This run uses the IHP SG13G2 PDK with a modified .lib file. The gates' delay, capacitance and power values were changed, so the results differ from those of the original IHP SG13G2. The other PDK files (.lef, .gds, wire RC) are unchanged.

**src/rtl/pmt_pkg.sv**
```systemverilog
// ---------------------------------------------------------------------------
// pmt_pkg
// Shared definitions for the PMT acquisition sequencer: default timing
// parameters, sequencer state codes and a small state-decode helper.
// ---------------------------------------------------------------------------
package pmt_pkg;

  localparam int TICKS_PER_UNIT_DEF = 5000;  // 100 us at 50 MHz
  localparam int TIMER_W_DEF        = 22;    // holds 255 * 5000
  localparam int BIN_W_DEF          = 16;

  // Sequencer states
  localparam logic [2:0] ST_IDLE  = 3'd0;
  localparam logic [2:0] ST_ARM   = 3'd1;
  localparam logic [2:0] ST_RUN   = 3'd2;
  localparam logic [2:0] ST_DRAIN = 3'd3;
  localparam logic [2:0] ST_DONE  = 3'd4;

  // A run is in progress in ARM, RUN and DRAIN
  function automatic logic state_is_busy(input logic [2:0] st);
    logic v_busy;
    case (st)
      ST_ARM, ST_RUN, ST_DRAIN: v_busy = 1'b1;
      default:                  v_busy = 1'b0;
    endcase
    return v_busy;
  endfunction

endpackage

```
**src/rtl/pmt_bin_timer.sv**
```systemverilog
// ---------------------------------------------------------------------------
// pmt_bin_timer
// Timebin down-counter. Loads a start value, counts down while enabled and
// flags the boundary cycle (counter at zero while enabled).
//   clk, reset_n : clock, async active-low reset
//   i_load       : load i_load_val on the next edge (has priority)
//   i_load_val   : start value (bin length in cycles minus one)
//   i_en         : count down / report boundaries
//   o_tick       : boundary cycle
// ---------------------------------------------------------------------------
module pmt_bin_timer #(
  parameter int TIMER_W = 22
) (
  input  logic               clk,
  input  logic               reset_n,
  input  logic               i_load,
  input  logic [TIMER_W-1:0] i_load_val,
  input  logic               i_en,
  output logic               o_tick
);

  logic [TIMER_W-1:0] r_timer;

  // Down-counter; a reload on the boundary cycle keeps the bin period exact
  always_ff @(posedge clk or negedge reset_n) begin
    if (!reset_n) begin
      r_timer <= {TIMER_W{1'b0}};
    end else if (i_load) begin
      r_timer <= i_load_val;
    end else if (i_en) begin
      r_timer <= r_timer - {{(TIMER_W-1){1'b0}}, 1'b1};
    end else begin
      r_timer <= r_timer;
    end
  end

  assign o_tick = i_en && (r_timer == {TIMER_W{1'b0}});

endmodule

```
**src/rtl/pmt_acq_sequencer.sv**
```systemverilog
// ---------------------------------------------------------------------------
// pmt_acq_sequencer
// Run controller for the PMT timebin counter path. Generates bin boundaries,
// clears the external photon counter at each boundary, captures its count
// and hands each count to the readout over valid/ready.
//   clk, reset_n   : clock, async active-low reset
//   start, abort   : one-cycle run request / cancel (abort wins)
//   bin_factor     : bin length in units, latched at start (0 is rejected)
//   num_bins       : bins per run, latched at start (0 = free-run)
//   count_in       : live PMT count
//   counter_clear  : clear pulse to the PMT counter (ARM and each boundary)
//   data_out/_valid/_ready : captured count handshake
//   bin_index      : 1-based index of the last captured bin
//   busy, done     : run in progress / normal end pulse
//   overrun        : sticky, unread bin overwritten
//   cfg_err        : sticky, start rejected for bin_factor == 0
//   led            : toggles at every bin boundary
// ---------------------------------------------------------------------------
module pmt_acq_sequencer
  import pmt_pkg::*;
#(
  parameter int TICKS_PER_UNIT = TICKS_PER_UNIT_DEF,
  parameter int TIMER_W        = TIMER_W_DEF,
  parameter int BIN_W          = BIN_W_DEF
) (
  input  logic             clk,
  input  logic             reset_n,
  input  logic             start,
  input  logic             abort,
  input  logic [7:0]       bin_factor,
  input  logic [BIN_W-1:0] num_bins,
  input  logic [7:0]       count_in,
  output logic             counter_clear,
  output logic [7:0]       data_out,
  output logic             data_valid,
  input  logic             data_ready,
  output logic [BIN_W-1:0] bin_index,
  output logic             busy,
  output logic             done,
  output logic             overrun,
  output logic             cfg_err,
  output logic             led
);

  logic [2:0]         r_state;
  logic [7:0]         r_bin_factor;
  logic [BIN_W-1:0]   r_num_bins;
  logic [7:0]         r_data_out;
  logic               r_data_valid;
  logic [BIN_W-1:0]   r_bin_index;
  logic               r_overrun;
  logic               r_cfg_err;
  logic               r_led;

  logic               w_tick;
  logic               w_timer_load;
  logic               w_timer_en;
  logic [TIMER_W-1:0] w_load_val;
  logic               w_xfer;
  logic               w_capture;
  logic               w_last_bin;

  // Handshake, boundary and timer-control decode
  always_comb begin
    w_xfer       = r_data_valid && data_ready;
    w_timer_en   = (r_state == ST_RUN);
    w_capture    = w_tick && !abort;
    w_timer_load = (r_state == ST_ARM) || w_tick;
    // Full-width product: bin_factor * TICKS_PER_UNIT - 1, never truncated
    w_load_val   = ({{(TIMER_W-8){1'b0}}, r_bin_factor} * TIMER_W'(TICKS_PER_UNIT))
                   - {{(TIMER_W-1){1'b0}}, 1'b1};
    w_last_bin   = (r_num_bins != {BIN_W{1'b0}}) &&
                   ((r_bin_index + {{(BIN_W-1){1'b0}}, 1'b1}) == r_num_bins);
  end

  pmt_bin_timer #(
    .TIMER_W (TIMER_W)
  ) u_bin_timer (
    .clk        (clk),
    .reset_n    (reset_n),
    .i_load     (w_timer_load),
    .i_load_val (w_load_val),
    .i_en       (w_timer_en),
    .o_tick     (w_tick)
  );

  // Sequencer state, capture register and handshake
  always_ff @(posedge clk or negedge reset_n) begin
    if (!reset_n) begin
      r_state      <= ST_IDLE;
      r_bin_factor <= 8'd0;
      r_num_bins   <= {BIN_W{1'b0}};
      r_data_out   <= 8'd0;
      r_data_valid <= 1'b0;
      r_bin_index  <= {BIN_W{1'b0}};
      r_overrun    <= 1'b0;
      r_cfg_err    <= 1'b0;
      r_led        <= 1'b0;
    end else begin
      // Capture beats accept: a same-cycle accept consumes the old bin, so
      // valid stays up and only an unaccepted old bin counts as overrun.
      if (abort && (r_state != ST_IDLE)) begin
        r_data_valid <= 1'b0;
      end else if (w_capture) begin
        r_data_out   <= count_in;
        r_data_valid <= 1'b1;
        r_bin_index  <= r_bin_index + {{(BIN_W-1){1'b0}}, 1'b1};
        r_led        <= ~r_led;
        if (r_data_valid && !data_ready) begin
          r_overrun <= 1'b1;
        end
      end else if (w_xfer) begin
        r_data_valid <= 1'b0;
      end

      case (r_state)
        ST_IDLE: begin
          if (start && !abort) begin
            if (bin_factor != 8'd0) begin
              r_bin_factor <= bin_factor;
              r_num_bins   <= num_bins;
              r_overrun    <= 1'b0;
              r_cfg_err    <= 1'b0;
              r_bin_index  <= {BIN_W{1'b0}};
              r_state      <= ST_ARM;
            end else begin
              r_cfg_err <= 1'b1;
            end
          end
        end
        ST_ARM: begin
          r_state <= abort ? ST_IDLE : ST_RUN;
        end
        ST_RUN: begin
          if (abort) begin
            r_state <= ST_IDLE;
          end else if (w_capture && w_last_bin) begin
            r_state <= ST_DRAIN;
          end
        end
        ST_DRAIN: begin
          if (abort) begin
            r_state <= ST_IDLE;
          end else if (!r_data_valid || w_xfer) begin
            r_state <= ST_DONE;
          end
        end
        ST_DONE: begin
          r_state <= ST_IDLE;
        end
        default: begin
          r_state <= ST_IDLE;
        end
      endcase
    end
  end

  // Clear is issued in ARM and on the boundary cycle itself, so clear pulses
  // are exactly one bin period apart.
  assign counter_clear = (r_state == ST_ARM) || w_tick;
  assign data_out      = r_data_out;
  assign data_valid    = r_data_valid;
  assign bin_index     = r_bin_index;
  assign busy          = state_is_busy(r_state);
  assign done          = (r_state == ST_DONE);
  assign overrun       = r_overrun;
  assign cfg_err       = r_cfg_err;
  assign led           = r_led;

endmodule

```
**config.mk**
```make
export PLATFORM = ihp-sg13g2
export DESIGN_NAME = pmt_acq_sequencer
export DESIGN_NICKNAME = d
export VERILOG_FILES = /design/src/rtl/pmt_pkg.sv /design/src/rtl/pmt_bin_timer.sv /design/src/rtl/pmt_acq_sequencer.sv
export SDC_FILE = /design/constraint.sdc
export NUM_CORES = 1
export LEC_CHECK = 0
export ABC_AREA = 1
export ABC_CLOCK_PERIOD_IN_PS = 6800
export BUFFER_PORTS_ARGS = -buffer_cell sg13g2_buf_2
export CAP_MARGIN = 10
export CORE_AREA = 18 18 144 147
export DETAILED_ROUTE_END_ITERATION = 7
export DIE_AREA = 0 0 162 165
export HOLD_SLACK_MARGIN = 0.08
export LIB_FILES = /design/modified/sg13g2_stdcell_typ_1p20V_25C.lib
export PLACE_DENSITY = 0.79
export SLEW_MARGIN = 10
export SYNTH_ARGS = -nofsm -noshare
export SYNTH_HDL_FRONTEND = slang
export SYNTH_SLANG_ARGS = --single-unit
export TNS_END_PERCENT = 20
```
**constraint.sdc**
```tcl
create_clock -name clk -period 6.8 [get_ports clk]
set_clock_uncertainty 0.1 [all_clocks]
set_input_delay 0.68 -clock clk [delete_from_list [all_inputs] [get_ports clk]]
set_output_delay 0.68 -clock clk [all_outputs]
set_load 0.01 [all_outputs]
```
**ihp-sg13g2_excerpts/config.mk**
```make
# Some lines of ihp-sg13g2/config.mk
# A value set with ?= is a default, which the design's own settings replace.
export DONT_USE_CELLS += \
sg13g2_lgcp_1 \
sg13g2_sighold \
sg13g2_slgcp_1 \
sg13g2_dfrbp_2
export IO_PLACER_V ?= Metal2
export IO_PLACER_H ?= Metal3
export MIN_ROUTING_LAYER    ?= Metal2
export MAX_ROUTING_LAYER    ?= Metal5
```
**ihp-sg13g2_excerpts/tech.lef**
```lef
# Some lines of ihp-sg13g2/lef/sg13g2_tech.lef
LAYER Metal1
  TYPE ROUTING ;
  DIRECTION HORIZONTAL ;
  PITCH 0.42 ;
  WIDTH 0.16 ;
END Metal1
LAYER Metal2
  TYPE ROUTING ;
  DIRECTION VERTICAL ;
  PITCH 0.48 ;
  WIDTH 0.20 ;
END Metal2
LAYER Metal3
  TYPE ROUTING ;
  DIRECTION HORIZONTAL ;
  PITCH 0.42 ;
  WIDTH 0.20 ;
END Metal3
LAYER Metal4
  TYPE ROUTING ;
  DIRECTION VERTICAL ;
  PITCH 0.48 ;
  WIDTH 0.20 ;
END Metal4
LAYER Metal5
  TYPE ROUTING ;
  DIRECTION HORIZONTAL ;
  PITCH 0.42 ;
  WIDTH 0.20 ;
END Metal5
# Some lines of ihp-sg13g2/lef/sg13g2_stdcell.lef
SITE CoreSite
  CLASS CORE ;
  SIZE 0.48 BY 3.78 ;
END CoreSite
```
**ihp-sg13g2_excerpts/setRC.tcl**
```tcl
# Some lines of ihp-sg13g2/setRC.tcl
# Resistance in kohm and capacitance in pF, per um of wire. Final timing uses extracted values instead.
set_layer_rc -layer Metal2 -resistance 2.53519E-03 -capacitance 1.69121E-04
set_layer_rc -layer Metal3 -resistance 1.54329E-03 -capacitance 1.82832E-04
set_layer_rc -layer Metal4 -resistance 6.31424E-04 -capacitance 1.66454E-04
set_layer_rc -layer Metal5 -resistance 6.84051E-04 -capacitance 8.57431E-05
set_wire_rc -signal -resistance 2.07259E-03 -capacitance 1.73072E-04
set_wire_rc -clock -resistance 2.48603E-03 -capacitance 1.44812E-04
```
**ihp-sg13g2_excerpts/modified/cells.lib**
```liberty
/* Modified .lib (not the original IHP SG13G2 values) */
/* Excerpt of the modified library that the flow read. It holds, for a selection of cell families,
   the type with the most instances after synthesis of run 1. It also covers part of the worst setup
   path after synthesis of run 1. Delay tables are given for some arcs of that path, cut to the rows
   and columns near its slews and loads. Further tables are examples, with their first few index
   points only. Everything else is left out. */
/* /design/modified/sg13g2_stdcell_typ_1p20V_25C.lib (modified) */
library (sg13g2_stdcell_typ_1p20V_25C) {
  delay_model : table_lookup;
  capacitive_load_unit (1,pf);
  leakage_power_unit : "1pW";
  time_unit : "1ns";
  voltage_unit : "1V";
  nom_voltage : 1.2;
  power_lut_template (POWER_7x7ds1) {
    variable_1 : input_transition_time;
    variable_2 : total_output_net_capacitance;
  }
  lu_table_template (TIMING_DELAY_7x7ds1) {
    variable_1 : input_net_transition;
    variable_2 : total_output_net_capacitance;
  }
  power_lut_template (passive_POWER_7x1ds1) {
    variable_1 : input_transition_time;
  }
  cell (sg13g2_a21oi_1) {
    area : 9.072;
    cell_leakage_power : 51.5147;
    pin (Y) {
      direction : "output";
      function : "!((A1*A2)+B1)";
      timing () {
        related_pin : "A1";
        timing_sense : negative_unate;
        timing_type : combinational;
        cell_rise (TIMING_DELAY_7x7ds1) {
          index_1 ("0.0186, 0.0966");
          index_2 ("0.001, 0.0234");
          values ( \
            "0.0417501, 0.159046", \
            "0.0646565, 0.187934" \
          );
        }
      }
    }
    pin (A1) {
      direction : "input";
      capacitance : 0.00331531;
      rise_capacitance : 0.00328451;
      fall_capacitance : 0.00334611;
    }
    pin (A2) {
      direction : "input";
      capacitance : 0.00335444;
      rise_capacitance : 0.0034054;
      fall_capacitance : 0.00330348;
    }
    pin (B1) {
      direction : "input";
      capacitance : 0.00316612;
      rise_capacitance : 0.00324368;
      fall_capacitance : 0.00308857;
    }
  }
  cell (sg13g2_and2_1) {
    area : 9.072;
    cell_leakage_power : 81.1899;
    pin (X) {
      direction : "output";
      function : "(A*B)";
      timing () {
        related_pin : "A";
        timing_sense : positive_unate;
        timing_type : combinational;
        cell_rise (TIMING_DELAY_7x7ds1) {
          index_1 ("0.0186, 0.0966, 0.174");
          index_2 ("0.001, 0.0234, 0.039");
          values ( \
            "0.0729272, 0.14859, 0.196664", \
            "0.108336, 0.18507, 0.233059", \
            "0.131572, 0.209215, 0.257453" \
          );
        }
      }
    }
    pin (A) {
      direction : "input";
      capacitance : 0.0019832;
      rise_capacitance : 0.00198461;
      fall_capacitance : 0.00198178;
    }
    pin (B) {
      direction : "input";
      capacitance : 0.00197817;
      rise_capacitance : 0.00201981;
      fall_capacitance : 0.00193654;
    }
  }
  cell (sg13g2_buf_1) {
    area : 7.2576;
    cell_leakage_power : 45.23;
    pin (X) {
      direction : "output";
      function : "A";
      timing () {
        related_pin : "A";
        timing_sense : positive_unate;
        timing_type : combinational;
        cell_fall (TIMING_DELAY_7x7ds1) {
          index_1 ("0.0186, 0.0966");
          index_2 ("0.001, 0.0234, 0.039, 0.0648");
          values ( \
            "0.0595491, 0.121917, 0.161335, 0.22619", \
            "0.0965939, 0.160614, 0.200106, 0.265013" \
          );
        }
      }
    }
    pin (A) {
      direction : "input";
      capacitance : 0.00233129;
      rise_capacitance : 0.00236151;
      fall_capacitance : 0.00230107;
    }
  }
  cell (sg13g2_dfrbpq_1) {
    area : 48.9888;
    cell_leakage_power : 224.627;
    pin (Q) {
      direction : "output";
      function : "IQ";
      timing () {
        related_pin : "CLK";
        timing_sense : non_unate;
        timing_type : rising_edge;
        cell_fall (TIMING_DELAY_7x7ds1) {
          index_1 ("0.0186, 0.0966");
          index_2 ("0.001, 0.0234");
          values ( \
            "0.239142, 0.324133", \
            "0.297436, 0.382622" \
          );
        }
      }
    }
    pin (CLK) {
      direction : "input";
      capacitance : 0.00282507;
      rise_capacitance : 0.00302874;
      fall_capacitance : 0.00258746;
      internal_power () {
        rise_power (passive_POWER_7x1ds1) {
          index_1 ("0.0186, 0.0966, 0.174");
          values ( \
            "0.00938978, 0.00906142, 0.00908386" \
          );
        }
      }
    }
    pin (D) {
      direction : "input";
      capacitance : 0.00144801;
      rise_capacitance : 0.00143772;
      fall_capacitance : 0.00145831;
    }
    pin (RESET_B) {
      direction : "input";
      capacitance : 0.00518839;
      rise_capacitance : 0.00519852;
      fall_capacitance : 0.00517995;
    }
    ff (IQ,IQN) {
      clear : "RESET_B'";
      clocked_on : "CLK";
      next_state : "D";
    }
  }
  cell (sg13g2_inv_1) {
    area : 5.4432;
    cell_leakage_power : 43.4722;
    pin (Y) {
      direction : "output";
      function : "!(A)";
      timing () {
        related_pin : "A";
        timing_sense : negative_unate;
        timing_type : combinational;
        cell_rise (TIMING_DELAY_7x7ds1) {
          index_1 ("0.0966, 0.174");
          index_2 ("0.001, 0.0234");
          values ( \
            "0.0426217, 0.136296", \
            "0.0529215, 0.172302" \
          );
        }
      }
    }
    pin (A) {
      direction : "input";
      capacitance : 0.0026954;
      rise_capacitance : 0.00274405;
      fall_capacitance : 0.00264677;
    }
  }
  cell (sg13g2_mux2_1) {
    area : 18.144;
    cell_leakage_power : 108.389;
    pin (X) {
      direction : "output";
      function : "(!S*A0)+(S*A1)";
      timing () {
        related_pin : "A0";
        timing_sense : positive_unate;
        timing_type : combinational;
        cell_rise (TIMING_DELAY_7x7ds1) {
          index_1 ("0.0186, 0.0966");
          index_2 ("0.001, 0.0234, 0.039");
          values ( \
            "0.0676534, 0.128128, 0.16614", \
            "0.0980647, 0.158824, 0.196918" \
          );
        }
      }
    }
    pin (A0) {
      direction : "input";
      capacitance : 0.00264152;
      rise_capacitance : 0.00268186;
      fall_capacitance : 0.00260118;
    }
    pin (A1) {
      direction : "input";
      capacitance : 0.00274038;
      rise_capacitance : 0.00278056;
      fall_capacitance : 0.0027002;
    }
    pin (S) {
      direction : "input";
      capacitance : 0.00479779;
      rise_capacitance : 0.00484176;
      fall_capacitance : 0.00475383;
    }
  }
  cell (sg13g2_nand2_1) {
    area : 7.2576;
    cell_leakage_power : 38.9979;
    pin (Y) {
      direction : "output";
      function : "!(A*B)";
    }
    pin (A) {
      direction : "input";
      capacitance : 0.00265506;
      rise_capacitance : 0.00269343;
      fall_capacitance : 0.00261668;
    }
    pin (B) {
      direction : "input";
      capacitance : 0.00273987;
      rise_capacitance : 0.00284835;
      fall_capacitance : 0.00263138;
    }
  }
  cell (sg13g2_nand2_2) {
    area : 10.8864;
    pin (Y) {
      direction : "output";
      function : "!(A*B)";
      timing () {
        related_pin : "A";
        timing_sense : negative_unate;
        timing_type : combinational;
        cell_fall (TIMING_DELAY_7x7ds1) {
          index_1 ("0.0186, 0.0966, 0.174");
          index_2 ("0.001, 0.0468");
          values ( \
            "0.0366419, 0.169603", \
            "0.0642367, 0.224248", \
            "0.0798064, 0.271713" \
          );
        }
      }
    }
    pin (A) {
      direction : "input";
      capacitance : 0.00514429;
      rise_capacitance : 0.00522948;
      fall_capacitance : 0.00505911;
    }
    pin (B) {
      direction : "input";
      capacitance : 0.00525608;
      rise_capacitance : 0.00547613;
      fall_capacitance : 0.00503603;
    }
  }
  cell (sg13g2_nor2_1) {
    area : 7.2576;
    cell_leakage_power : 33.1694;
    pin (Y) {
      direction : "output";
      function : "!(A+B)";
      internal_power () {
        related_pin : "B";
        rise_power (POWER_7x7ds1) {
          index_1 ("0.0186, 0.0966");
          index_2 ("0.001, 0.0234");
          values ( \
            "0.0015888, 0.00188597", \
            "0.00152947, 0.00170581" \
          );
        }
      }
    }
    pin (A) {
      direction : "input";
      capacitance : 0.00276702;
      rise_capacitance : 0.00274108;
      fall_capacitance : 0.00279295;
    }
    pin (B) {
      direction : "input";
      capacitance : 0.00265634;
      rise_capacitance : 0.00272342;
      fall_capacitance : 0.00258926;
    }
  }
  cell (sg13g2_nor2_2) {
    area : 10.8864;
    pin (Y) {
      direction : "output";
      function : "!(A+B)";
      timing () {
        related_pin : "B";
        timing_sense : negative_unate;
        timing_type : combinational;
        cell_fall (TIMING_DELAY_7x7ds1) {
          index_1 ("0.0186, 0.0966, 0.174, 0.3294");
          index_2 ("0.0234, 0.039, 0.0648");
          values ( \
            "0.0552281, 0.0754637, 0.108759", \
            "0.100978, 0.12695, 0.164655", \
            "0.130922, 0.164145, 0.20922", \
            "0.174411, 0.218712, 0.27817" \
          );
        }
      }
    }
    pin (A) {
      direction : "input";
      capacitance : 0.00528102;
      rise_capacitance : 0.00523942;
      fall_capacitance : 0.00532263;
    }
    pin (B) {
      direction : "input";
      capacitance : 0.00509993;
      rise_capacitance : 0.00523352;
      fall_capacitance : 0.00496633;
    }
  }
  cell (sg13g2_nor3_2) {
    area : 16.3296;
    pin (Y) {
      direction : "output";
      function : "!(A+B+C)";
      timing () {
        related_pin : "C";
        timing_sense : negative_unate;
        timing_type : combinational;
        cell_rise (TIMING_DELAY_7x7ds1) {
          index_1 ("0.0186, 0.0966, 0.174");
          index_2 ("0.001, 0.0468");
          values ( \
            "0.0537056, 0.29409", \
            "0.0806518, 0.328093", \
            "0.0971977, 0.3636" \
          );
        }
      }
    }
    pin (A) {
      direction : "input";
      capacitance : 0.00524132;
      rise_capacitance : 0.00518146;
      fall_capacitance : 0.00530118;
    }
    pin (B) {
      direction : "input";
      capacitance : 0.00523414;
      rise_capacitance : 0.00523264;
      fall_capacitance : 0.00523563;
    }
    pin (C) {
      direction : "input";
      capacitance : 0.00507038;
      rise_capacitance : 0.00522627;
      fall_capacitance : 0.00491449;
    }
  }
  cell (sg13g2_o21ai_1) {
    area : 9.072;
    cell_leakage_power : 74.7176;
    pin (Y) {
      direction : "output";
      function : "!((A1+A2)*B1)";
      timing () {
        related_pin : "A1";
        timing_sense : negative_unate;
        timing_type : combinational;
        cell_rise (TIMING_DELAY_7x7ds1) {
          index_1 ("0.0186, 0.0966, 0.174");
          index_2 ("0.001, 0.0234, 0.039");
          values ( \
            "0.0741941, 0.248226, 0.367392", \
            "0.105837, 0.284196, 0.403676", \
            "0.126411, 0.314979, 0.434897" \
          );
        }
      }
    }
    pin (A1) {
      direction : "input";
      capacitance : 0.00316926;
      rise_capacitance : 0.00325633;
      fall_capacitance : 0.00308218;
    }
    pin (A2) {
      direction : "input";
      capacitance : 0.00314016;
      rise_capacitance : 0.00331589;
      fall_capacitance : 0.00296444;
    }
    pin (B1) {
      direction : "input";
      capacitance : 0.00301705;
      rise_capacitance : 0.00310164;
      fall_capacitance : 0.00293246;
    }
  }
  cell (sg13g2_xnor2_1) {
    area : 14.5152;
    cell_leakage_power : 118.808;
    pin (Y) {
      direction : "output";
      function : "!(A^B)";
      timing () {
        related_pin : "A";
        timing_sense : non_unate;
        timing_type : combinational;
        cell_rise (TIMING_DELAY_7x7ds1) {
          index_1 ("0.0186, 0.0966");
          index_2 ("0.001, 0.0234, 0.039");
          values ( \
            "0.0636434, 0.218106, 0.323326", \
            "0.0958672, 0.255742, 0.361388" \
          );
        }
      }
      internal_power () {
        related_pin : "B";
        rise_power (POWER_7x7ds1) {
          index_1 ("0.0186, 0.0966, 0.174");
          index_2 ("0.001, 0.0234, 0.039");
          values ( \
            "0.00620463, 0.00617885, 0.00603808", \
            "0.00594163, 0.00606459, 0.00603471", \
            "0.00594598, 0.00607547, 0.00603257" \
          );
        }
      }
    }
    pin (A) {
      direction : "input";
      capacitance : 0.0047223;
      rise_capacitance : 0.00475018;
      fall_capacitance : 0.00469442;
    }
    pin (B) {
      direction : "input";
      capacitance : 0.00427418;
      rise_capacitance : 0.00429207;
      fall_capacitance : 0.00425629;
    }
  }
}
```
The following results are with the modified .lib, not the original.
; ---- Cells and area after synthesis of run 1, for the excerpt's cell types
[synth_cell_usage]
columns = cell, count, total_area_um2
row1 = nor2_1, 97, 704.0
row2 = inv_1, 94, 511.7
row3 = dfrbpq_1, 77, 3772.1
row4 = nand2_1, 65, 471.7
row5 = a21oi_1, 58, 526.2
row6 = xnor2_1, 54, 783.8
row7 = o21ai_1, 44, 399.2
row8 = buf_1, 18, 130.6
row9 = mux2_1, 14, 254.0
row10 = and2_1, 7, 63.5
row11 = nor2_2, 5, 54.4
row12 = nand2_2, 3, 32.7
row13 = nor3_2, 2, 32.7
row14 = other types (18), 136, 1521.7
row15 = total, 674, 9258.3

; ---- Worst setup path after synthesis of run 1, arc by arc
; Ideal clock, no wire load.
[synth_path_start]
path_kind = reg-to-output
launch_clock_arrival_ns = 0.0000
[synth_path_arcs]
columns = cell, arc, edge_in_out, input_slew_ns, fanout, load_pF, arc_delay_ns, out_arrival_ns
row1 = dfrbpq_1, CLK -> Q, rise -> fall, 0.0000, 2, 0.0087, 0.2543, 0.2543
row2 = nor2_2, A -> Y, fall -> rise, 0.0566, 2, 0.0073, 0.0820, 0.3363
row3 = nand2b_2, B -> Y, rise -> fall, 0.0649, 2, 0.0080, 0.0757, 0.4120
row4 = nor2_2, B -> Y, fall -> rise, 0.0590, 2, 0.0080, 0.0755, 0.4876
row5 = nand2_2, A -> Y, rise -> fall, 0.0667, 4, 0.0144, 0.0974, 0.5849
row6 = nor3_2, C -> Y, fall -> rise, 0.0815, 2, 0.0080, 0.1130, 0.6979
row7 = nand2b_2, B -> Y, rise -> fall, 0.1100, 3, 0.0096, 0.0980, 0.7958
row8 = nor2_2, B -> Y, fall -> rise, 0.0745, 3, 0.0112, 0.0942, 0.8901
row9 = nand2_2, A -> Y, rise -> fall, 0.0838, 3, 0.0096, 0.0889, 0.9790
row10 = nor2_2, B -> Y, fall -> rise, 0.0683, 4, 0.0129, 0.0986, 1.0776
row11 = nand3_1, A -> Y, rise -> fall, 0.0903, 3, 0.0095, 0.1623, 1.2399
row12 = nor3_2, C -> Y, fall -> rise, 0.1454, 5, 0.0140, 0.1649, 1.4048
row13 = nand3_1, A -> Y, rise -> fall, 0.1608, 1, 0.0026, 0.1253, 1.5301
row14 = buf_2, A -> X, fall -> fall, 0.0943, 5, 0.0170, 0.1335, 1.6636
row15 = nor4_2, D -> Y, fall -> rise, 0.0461, 2, 0.0079, 0.1310, 1.7945
row16 = nor2_2, B -> Y, rise -> fall, 0.1521, 7, 0.0393, 0.1540, 1.9486
row17 = inv_8, A -> Y, fall -> rise, 0.1262, 10, 0.0352, 0.0559, 2.0045
row18 = nand2_2, A -> Y, rise -> fall, 0.0459, 6, 0.0189, 0.1018, 2.1063
row19 = buf_1, A -> X, fall -> fall, 0.0935, 10, 0.0308, 0.1777, 2.2840
row20 = inv_1, A -> Y, fall -> rise, 0.1154, 1, 0.0100, 0.0853, 2.3693
[synth_path_end]
t_arrival_ns = 2.3693
t_required_ns = 6.0200
slack_ns = 3.6507

The following results are with the modified .lib, not the original.
==> results_dict.tcl, run 1 <==
set metrics [dict create \
    fin_nets 814 \
    outcome "finished, violations left" \
    crit_fanout 8 \
    drtIter0Drc 371 \
    core_mm2 0.0157 \
    cpPeakStageDelay_ps 340 \
    min_period_ps 4020 \
    syn_to_final_growth_pct 12.2 \
    firstDrtPassIters 4 \
    regToRegSetupSlack_ps 3250 \
    crit_start "u_bin_timer.r_timer[1]" \
    drv_fanout 1 \
    insertion_delay_ps 390 \
    worstSetupStartpointType "flop" \
    final_layout_size_suffix_gt1_share_pct 12.9 \
    critPathMostFrequentCell "nor2_2" \
    whs_ps 325 \
    drv_slew 0 \
    arrival_ps 3240 \
    synth_area_mm2 0.00926 \
    postCtsSetupBuffers 0 \
    cts_hold_buf 0 \
    num_antenna_cells 0 \
    cts_resized 0 \
    grt_start_max_net_pins 17 \
    cts-htree-levels 4 \
    crit_type "reg -> out" \
    viasPerCell 6.01 \
    synth_warnings 1 \
    syn_nets 711 \
    dieArea_mm2 0.0267 \
    setup_viol 0 \
    dr_total_vias 4672 \
    timing.setup.tns_ps 0 \
    syn_inst 674 \
    drtAntennaViolNets 0 \
    grt_pass1_vias 4674 \
    ioPinCount 68 \
    period_share_pct 59.2 \
    rr_startpoint "u_bin_timer.r_timer[1]" \
    clkTransAtPathRegs_ps 40 \
    worst-r2r-cell-count 18 \
    fp.dieW_um 162 \
    hold_path_class "reg -> reg" \
    cp_slowest_cell "nand3_1" \
    crit_end "counter_clear" \
    hold_path_startpoint "data_out[2]" \
    utilization_pct 66.3 \
    port-buffer-count 67 \
    cts_tree "done" \
    syn_avg_cell_area_um2 13.7 \
    end_kind "output pin" \
    cp_cell_sequence "nor2_2, nand2b_2, nor2_2, nand2_2, nor3_2, nand2b_2, nor2_2, nand2_2, nor2_2, nand3_1, nor3_2, nand3_1, nor4_2, nor2_2, inv_8, nand2_2, inv_1, buf_2" \
    cts-root-buf "buf_4" \
    fp.dieH_um 165 \
    synth-seq-area-share_pct 40.7 \
    rsz0062_at_grt "no" \
    numCtsBuffers 17 \
    dp_hpwl_um 14100 \
    track_usage_pct 9.22 \
    ys_seq_elements 77 \
    clk_path_buf_depth 2 \
    num_rows 33 \
    reg2reg_to "bin_index[8]" \
    violations "max-fanout violations" \
    crit_required_ps 6020 \
    wirelength_um 17400 \
    overflow 0 \
    wl_per_cell_um 22.4 \
    synthDistinctLibCells 31 \
    initial_core_util_pct 59.0 \
    grt_pass1_wl_um 28700 \
    worstMarginPinSlew_ps 323 \
    cts.sinks 77 \
    n_fill_cell 818 \
    hold_viol 0 \
    tapCellCount 0 \
    max-slew-margin-rel_pct 87.1 \
    antenna_found_initial 0 \
    fmax_mhz 249 \
    finalWeightedCongestion 0.510 \
    drc 0 \
    drv_cap 0 \
]
[kinds of logic (layout without fill, tap and decap cells)]
kind of cell | Yosys count | count (layout) | synth area share [%]
buffers and inverters | 117 | 221 | 7.51
DFF | 77 | 77 | 40.7
AOI/OAI and AO/OA | 131 | 131 | 13.9
and+or+nand+nor | 259 | 259 | 23.2
muxes | 14 | 14 | 2.74
xor gates and xnor gates | 76 | 76 | 11.9
[layout make-up]
class                      instances  area (µm²)  share of cell area [%]
timing repair buffer             105         884                    8.50
clock buffer                      17         392                    3.77
clock inverter                     3        16.3                   0.157
inverter                          96         537                    5.17
sequential                        77        3770                    36.3
multi-input combinational        480        4790                    46.1
[placed cells by master (no fill, tap or decap), types with 5 or more instances in the layout]
cell type	instances
a21oi_1	58
a221oi_1	10
a22oi_1	15
and2_1	7
buf_1	38
buf_2	67
buf_8	16
dfrbpq_1	77
inv_1	97
mux2_1	14
nand2_1	65
nand3_1	9
nand4_1	5
nor2_1	97
nor2_2	5
nor2b_1	26
nor3_1	20
nor4_1	9
o21ai_1	44
xnor2_1	54
xor2_1	22
[Yosys cell counts]
| master | count | area [µm²] |
|---|---|---|
| buf_2 | 3 | 27.2 |
| nand2b_2 | 2 | 29.0 |
| a21oi_1 | 58 | 526 |
| dfrbpq_1 | 77 | 3770 |
| a221oi_1 | 10 | 145 |
| nor3_1 | 20 | 181 |
| inv_1 | 94 | 512 |
| and3_1 | 1 | 12.7 |
| inv_8 | 1 | 18.1 |
| nor4_2 | 1 | 21.8 |
| nor2_1 | 97 | 704 |
| nor2_2 | 5 | 54.4 |
| nor3_2 | 2 | 32.7 |
| nand2_1 | 65 | 472 |
| inv_2 | 1 | 7.26 |
| nor4_1 | 9 | 98.0 |
| and2_1 | 7 | 63.5 |
| a21o_1 | 3 | 38.1 |
| o21ai_1 | 44 | 399 |
| nand4_1 | 5 | 54.4 |
| nand3b_1 | 3 | 38.1 |
| nor2b_1 | 26 | 236 |
| a21oi_2 | 1 | 14.5 |
| nand3_1 | 9 | 81.6 |
| buf_1 | 18 | 131 |
| nand2b_1 | 4 | 36.3 |
| nand2_2 | 3 | 32.7 |
| a22oi_1 | 15 | 163 |
| xnor2_1 | 54 | 784 |
| xor2_1 | 22 | 319 |
| mux2_1 | 14 | 254 |
[routing by layer]
layer   part of all wire, %  global-route usage, %  routed length, µm  up-vias
Metal5                    0                      0                  0        -
Metal4                  2.7                 0.0694                472        0
Metal3                   41                   13.2               7170       98
Metal2                   56                   25.2               9800     2119
Metal1                    -                      -                  -     2455
[critical path, delay by kind of cell, from the launching register on]
family | cells | cell delay, ps
DFF | 1 | 300
and+or+nand+nor | 15 | 2330
buffers and inverters | 3 | 220
[state kept, by name, summed over array words and instances, names as in the netlist]
register / count
r_state: 3
led: 1
r_num_bins: 16
r_bin_factor: 8
data_out: 8
overrun: 1
data_valid: 1
cfg_err: 1
u_bin_timer.r_timer: 22
bin_index: 16
[through the flow]
step / instances / area (µm²) / worst slack [ps]
after CTS: 778 / 10400 / 2790
after floorplan: 674 / 9260 / 3650
after global placement: 758 / 9980 / 3450
final: 778 / 10400 / 2780
after detailed placement: 758 / 9980 / 3260
after global routing: 778 / 10400 / 2430
[worst min-delay path by stage]
stage / endpoint / slack, ps / depth (start not counted)
after global placement: overrun / 290 / 2
after detailed placement: data_out[2] / 310 / 1
after CTS: data_out[0] / 330 / 1
after global routing: data_out[0] / 340 / 1
after floorplan: u_bin_timer.r_timer[9] / 300 / 2
final: data_out[2] / 330 / 1
Power of run 1 is not shown: default switching activity piles up to over one toggle a cycle in this logic, so the estimate is an artifact.
==> run 2: changes to the inputs <==
ABC_CLOCK_PERIOD_IN_PS = 3500   (was 6800)
CORE_AREA = 18 18 150 153   (was 18 18 144 147)
DIE_AREA = 0 0 168 171   (was 0 0 162 165)
PLACE_DENSITY = 0.75   (was 0.79)
clock period = 3.5 ns   (was 6.8 ns; I/O delays follow)
The following results are with the modified .lib, not the original.
==> run 2 against run 1 <==
  * The run still ends with max-fanout violations unresolved
  * Final cell count increased by 6.9%
  * Register-to-register slack got worse by 3000 ps
  * Critical path depth grew 1
  * Cell area grew 6.6%
  * Worst setup slack got worse by 2600 ps
  * Non-clock buffer count is 54 higher
  * Clock-buffer cell count stayed put
  * Sequential share of layout area down 2.2 points
  * Flip-flop and latch count unchanged
==> results_dict.tcl, run 2 (synthesized netlist as in run 1, its figures left out) <==
set metrics [dict create \
    track_usage_pct 9.17 \
    crit_required_ps 3050 \
    drc 0 \
    num_rows 35 \
    highest_layer "Metal5" \
    timing.setup.tns_ps 0 \
    largest_register_ffs 22 \
    clkTransAtPathRegs_ps 40 \
    wirelength_um 19200 \
    hold_path_depth 3 \
    regMostFlops "u_bin_timer.r_timer" \
    initial_core_util_pct 53.2 \
    cts.sinks 77 \
    final_cell_count_no_fill 832 \
    wl_metal2_um 10100 \
    worstSetupStartpointType "flop" \
    grt_pass1_vias 4975 \
    fin_nets 868 \
    crit_fanout 6 \
    firstDrtPassIters 5 \
    cts-root-buf "buf_4" \
    grt_start_max_net_pins 17 \
    violations "max-fanout violations" \
    setup_viol 0 \
    drv_cap 0 \
    overflow 0 \
    metal3_length_um 8180 \
    max-slew-margin-rel_pct 85.8 \
    min_period_ps 3350 \
    fp.dieH_um 171 \
    cts_tree "done" \
    setup_ws_ps 155 \
    placed_cells_incl_taps 767 \
    dr_total_vias 5037 \
    wl_per_cell_um 23.1 \
    drv_slew 0 \
    drtIter0Drc 300 \
    power.density_mw_per_mm2 418 \
    port-buffer-count 67 \
    worstMarginPinSlew_ps 357 \
    dp_hpwl_um 14800 \
    hold_path_class "in -> reg" \
    viasPerCell 6.05 \
    finalWeightedCongestion 0.560 \
    whs_ps 104 \
    period_share_pct 95.6 \
    tapCellCount 0 \
    n_fill_cell 900 \
    numCtsBuffers 17 \
    clk_path_buf_depth 2 \
    crit_type "reg -> out" \
    syn_to_final_growth_pct 19.6 \
    final_layout_size_suffix_gt1_share_pct 12.5 \
    fp.dieW_um 168 \
    drv_fanout 1 \
    insertion_delay_ps 380 \
    core_mm2 0.0174 \
    utilization_pct 63.7 \
    dieArea_mm2 0.0287 \
    grt_pass1_wl_um 30500 \
    ir_worst_vdd_mv 4.23 \
    dp_slack_ps 166 \
    worst-r2r-cell-count 20 \
    layout_common_cells "inv_1 (97), nor2_1 (97), dfrbpq_1 (77)" \
    fmax_mhz 299 \
    ioPinCount 68 \
    drtAntennaViolNets 0 \
    cts-htree-levels 4 \
    num_antenna_cells 0 \
    arrival_ps 2900 \
    outcome "finished, violations left" \
    leakage_nw 244 \
    wl_metal4_um 968 \
    hold_viol 0 \
    rsz0062_at_grt "yes" \
    antenna_found_initial 0 \
    end_kind "output pin" \
]
run 2: cell type report:
class	instances	area, µm²	share of cell area, %
Sequential cell	77	3770	34.1
Inverter	96	537	4.85
Clock buffer	17	392	3.54
Timing Repair Buffer	159	1560	14.1
Clock inverter	3	16.3	0.147
Multi-Input combinational cell	480	4800	43.4
run 2: routing by layer:
layer	vias up	global-route usage (%)
Metal5	-	0
Metal4	2	0.146
Metal3	183	13.9
Metal2	2290	23.9
Metal1	2562	-
run 2: timing repair:
action | 4_1_cts | 5_1_grt
setup endpoints to repair | 0 | 4
hold buffers | 29 | 0
setup buffers | 0 | 16
hold endpoints to repair | 29 | 0
resized for setup | 0 | 4
run 2: worst max-delay path, stage by stage, from the launching register on:
cell      delay (ps)
dfrbpq_1         290
nor2_2            90
nand2b_2          90
nor2_2            90
nand2_2           90
nor3_2           120
nand2b_2         110
nor2_2           100
nand2_2          100
nor2_2           110
nand3_1          200
nor3_2           150
nand3_1          190
nor4_2           230
nor2_2           160
inv_8             60
nand2_2           80
buf_8            120
inv_1             30
buf_2             90
run 2: power breakdown:
group / internal (W) / switching, W
Clock: 0.000463 / 0.000236
Combinational: 0.000972 / 0.00147
Sequential: 0.00134 / 0.000148
run 2: worst paths after layout:
check | from | end | slack (ps)
min in group asynchronous | reset_n | bin_index[4] | 190
worst min register to register | cfg_err | cfg_err | 320
max in group asynchronous | reset_n | u_bin_timer.r_timer[4] | 2130
worst max register to register | bin_index[0] | r_state[0] | 300
worst min-delay path | bin_factor[0] | r_bin_factor[0] | 100
worst max-delay path | u_bin_timer.r_timer[1] | counter_clear | 150
run 2: per-stage QoR:
stage               instance area (µm²)  power [W]
floorplan                          9260    0.00329
global route                      11100    0.00500
finish                            11100    0.00463
CTS                               10900    0.00460
global placement                  10100    0.00379
detailed placement                10100    0.00387
No activity file was read; power rests on OpenSTA's default activity.
==> run 3: changes to the inputs <==
BUFFER_PORTS_ARGS = -buffer_cell sg13g2_buf_4   (was -buffer_cell sg13g2_buf_2)
The following results are with the modified .lib, not the original.
==> run 3 against run 2 <==
  * The run still ends with max-fanout violations unresolved
  * Die area did not move
  * Combinational power is 2% higher
  * Critical path depth down 1
  * Core utilization grew 2.1 points
  * Hold slack improved by 4.5 ps
  * Cell area increased by 3.3%
  * Maximum frequency is 1.6% lower
  * Clock power about the same
  * Non-clock buffer count increased by 1
  * Global-route usage grew 0.052 points
  * Power up 1.2%
==> results_dict.tcl, run 3 (synthesized netlist as in run 1, its figures left out) <==
set metrics [dict create \
    outcome "finished, violations left" \
    violations "max-fanout violations" \
    grt_start_max_net_pins 17 \
    cts_tree "done" \
    firstDrtPassIters 4 \
    worstSetupStartpointType "flop" \
    drv_slew 0 \
    dieArea_mm2 0.0287 \
    fp.dieW_um 168 \
    dr_total_vias 4948 \
    worstMarginPinSlew_ps 387 \
    internal_power_w 0.00280 \
    wl_metal2_um 9860 \
    leakage_nw 237 \
    placed_cells_incl_taps 762 \
    num_rows 35 \
    tapCellCount 0 \
    layout_common_cells "nor2_1 (97), inv_1 (96), dfrbpq_1 (75)" \
    drtAntennaViolNets 0 \
    antenna_found_initial 0 \
    crit_required_ps 3050 \
    fp.dieH_um 171 \
    n_fill_cell 859 \
    crit_type "reg -> out" \
    drtIter0Drc 306 \
    wl_per_cell_um 23.1 \
    final_layout_size_suffix_gt1_share_pct 13.0 \
    p_clk_share_pct 15.0 \
    num_antenna_cells 0 \
    insertion_delay_ps 390 \
    final_cell_count_no_fill 833 \
    drc 0 \
    ir_worst_vdd_mv 4.85 \
    viasPerCell 5.94 \
    rsz0062_at_grt "yes" \
    p_sw_w 0.00188 \
    finalWeightedCongestion 0.559 \
    end_kind "output pin" \
    fin_nets 869 \
    port-buffer-count 67 \
    dpl_cell_area_mm2 0.0104 \
    numCtsBuffers 17 \
    period_share_pct 97.1 \
    min_period_ps 3400 \
    wirelength_um 19200 \
    clkTransAtPathRegs_ps 40 \
    largest_register_ffs 22 \
    grt_pass1_vias 4944 \
    hold_viol 0 \
    overflow 0 \
    drv_fanout 1 \
    power.density_mw_per_mm2 409 \
    grt_pass1_wl_um 30600 \
    swShare_pct 40.2 \
    regMostFlops "u_bin_timer.r_timer" \
    pwr-share-seq_pct 31.8 \
    wl_metal4_um 753 \
    arrival_ps 2950 \
    hold_path_depth 3 \
    drv_cap 0 \
    regArea_mm2 0.00378 \
    track_usage_pct 9.22 \
    core_mm2 0.0174 \
    fin_area_mm2 0.0114 \
    setup_viol 0 \
    hold_path_class "in -> reg" \
    crit_fanout 5 \
    multi_input_area_mm2 0.00480 \
    cts.sinks 77 \
    clk_path_buf_depth 2 \
    cts-root-buf "buf_4" \
    initial_core_util_pct 53.2 \
    fmax_mhz 294 \
    comb_power_share_pct 53.3 \
    cts-htree-levels 4 \
    metal3_length_um 8640 \
    mostFrequentLayoutCell "nor2_1" \
    syn_to_final_growth_pct 23.6 \
    dp_hpwl_um 14300 \
    ioPinCount 68 \
    worst-r2r-cell-count 22 \
    max-slew-margin-rel_pct 84.6 \
]
## run 3: changes by cell type in the layout (fill, tap and decap cells not counted), moves of 2 or more
cell and change:
buf_2 -64, buf_4 +66, dfrbpq_1 -2, dfrbpq_2 +2
## run 3: per-stage QoR
| step | setup WS (ps) | setup TNS, ps | hold slack [ps] | utilization (%) | power [W] |
|---|---|---|---|---|---|
| after floorplan | 623 | 0 | 299 | - | 0.00329 |
| after global placement | 380 | 0 | 300 | 59.7 | 0.00385 |
| after detailed placement | 217 | 0 | 311 | 59.7 | 0.00389 |
| after CTS | 47.2 | 0 | 82.7 | 64.5 | 0.00462 |
| after global routing | -172 | -440 | 88.9 | 65.8 | 0.00506 |
| final | 102 | 0 | 109 | 65.8 | 0.00469 |
## run 3: repair_timing
| item | CTS | global route |
|---|---|---|
| hold buffers | 27 | 2 |
| hold endpoints to repair | 27 | 2 |
| setup buffers | 0 | 22 |
| resized for setup | 0 | 8 |
| endpoints found under the setup margin | 0 | 25 |
## run 3: final timing paths
| path | startpoint | end | slack [ps] |
|---|---|---|---|
| worst max-delay path | u_bin_timer.r_timer[0] | counter_clear | 100 |
| min in group asynchronous | reset_n | r_num_bins[10] | 140 |
| max in group asynchronous | reset_n | u_bin_timer.r_timer[8] | 2150 |
| worst min register to register | overrun | overrun | 330 |
| worst max register to register | u_bin_timer.r_timer[0] | u_bin_timer.r_timer[10] | 220 |
| worst min-delay path | num_bins[1] | r_num_bins[1] | 110 |
## run 3: layout make-up
cell class / instances / share of cell area, %
Multi-Input combinational cell: 480 / 41.9
Sequential cell: 77 / 33.0
Timing Repair Buffer: 160 / 16.8
Inverter: 96 / 4.71
Clock buffer: 17 / 3.42
Clock inverter: 3 / 0.143
## run 3: layer usage
metal | share of wire, % | vias to the layer above | GRT usage (%)
Metal1 | - | 2558 | -
Metal2 | 51 | 2265 | 22.8
Metal3 | 45 | 125 | 14.9
Metal4 | 3.9 | 0 | 0.195
Metal5 | 0 | - | 0
## run 3: power groups by stage
stage	clock network, W	registers [W]	logic, W
after floorplan	0	0.00144	0.00185
after global placement	0	0.00149	0.00235
after detailed placement	0	0.00150	0.00240
after CTS	0.000707	0.00148	0.00243
after global routing	0.000744	0.00151	0.00280
final	0.000701	0.00149	0.00249
## run 3: critical path, cell delays in order, from the launching register on
cell,delay (ps)
dfrbpq_2,300
nor2_2,90
nand2b_2,80
nor2_2,100
nand2_2,130
nor3_2,170
nand2b_2,120
nor2_2,110
nand2_2,120
nor2_2,120
nand3_1,180
nor3_2,170
nand3_1,220
nor4_2,210
nor2_2,140
inv_8,40
nand2_2,110
inv_2,60
buf_8,80
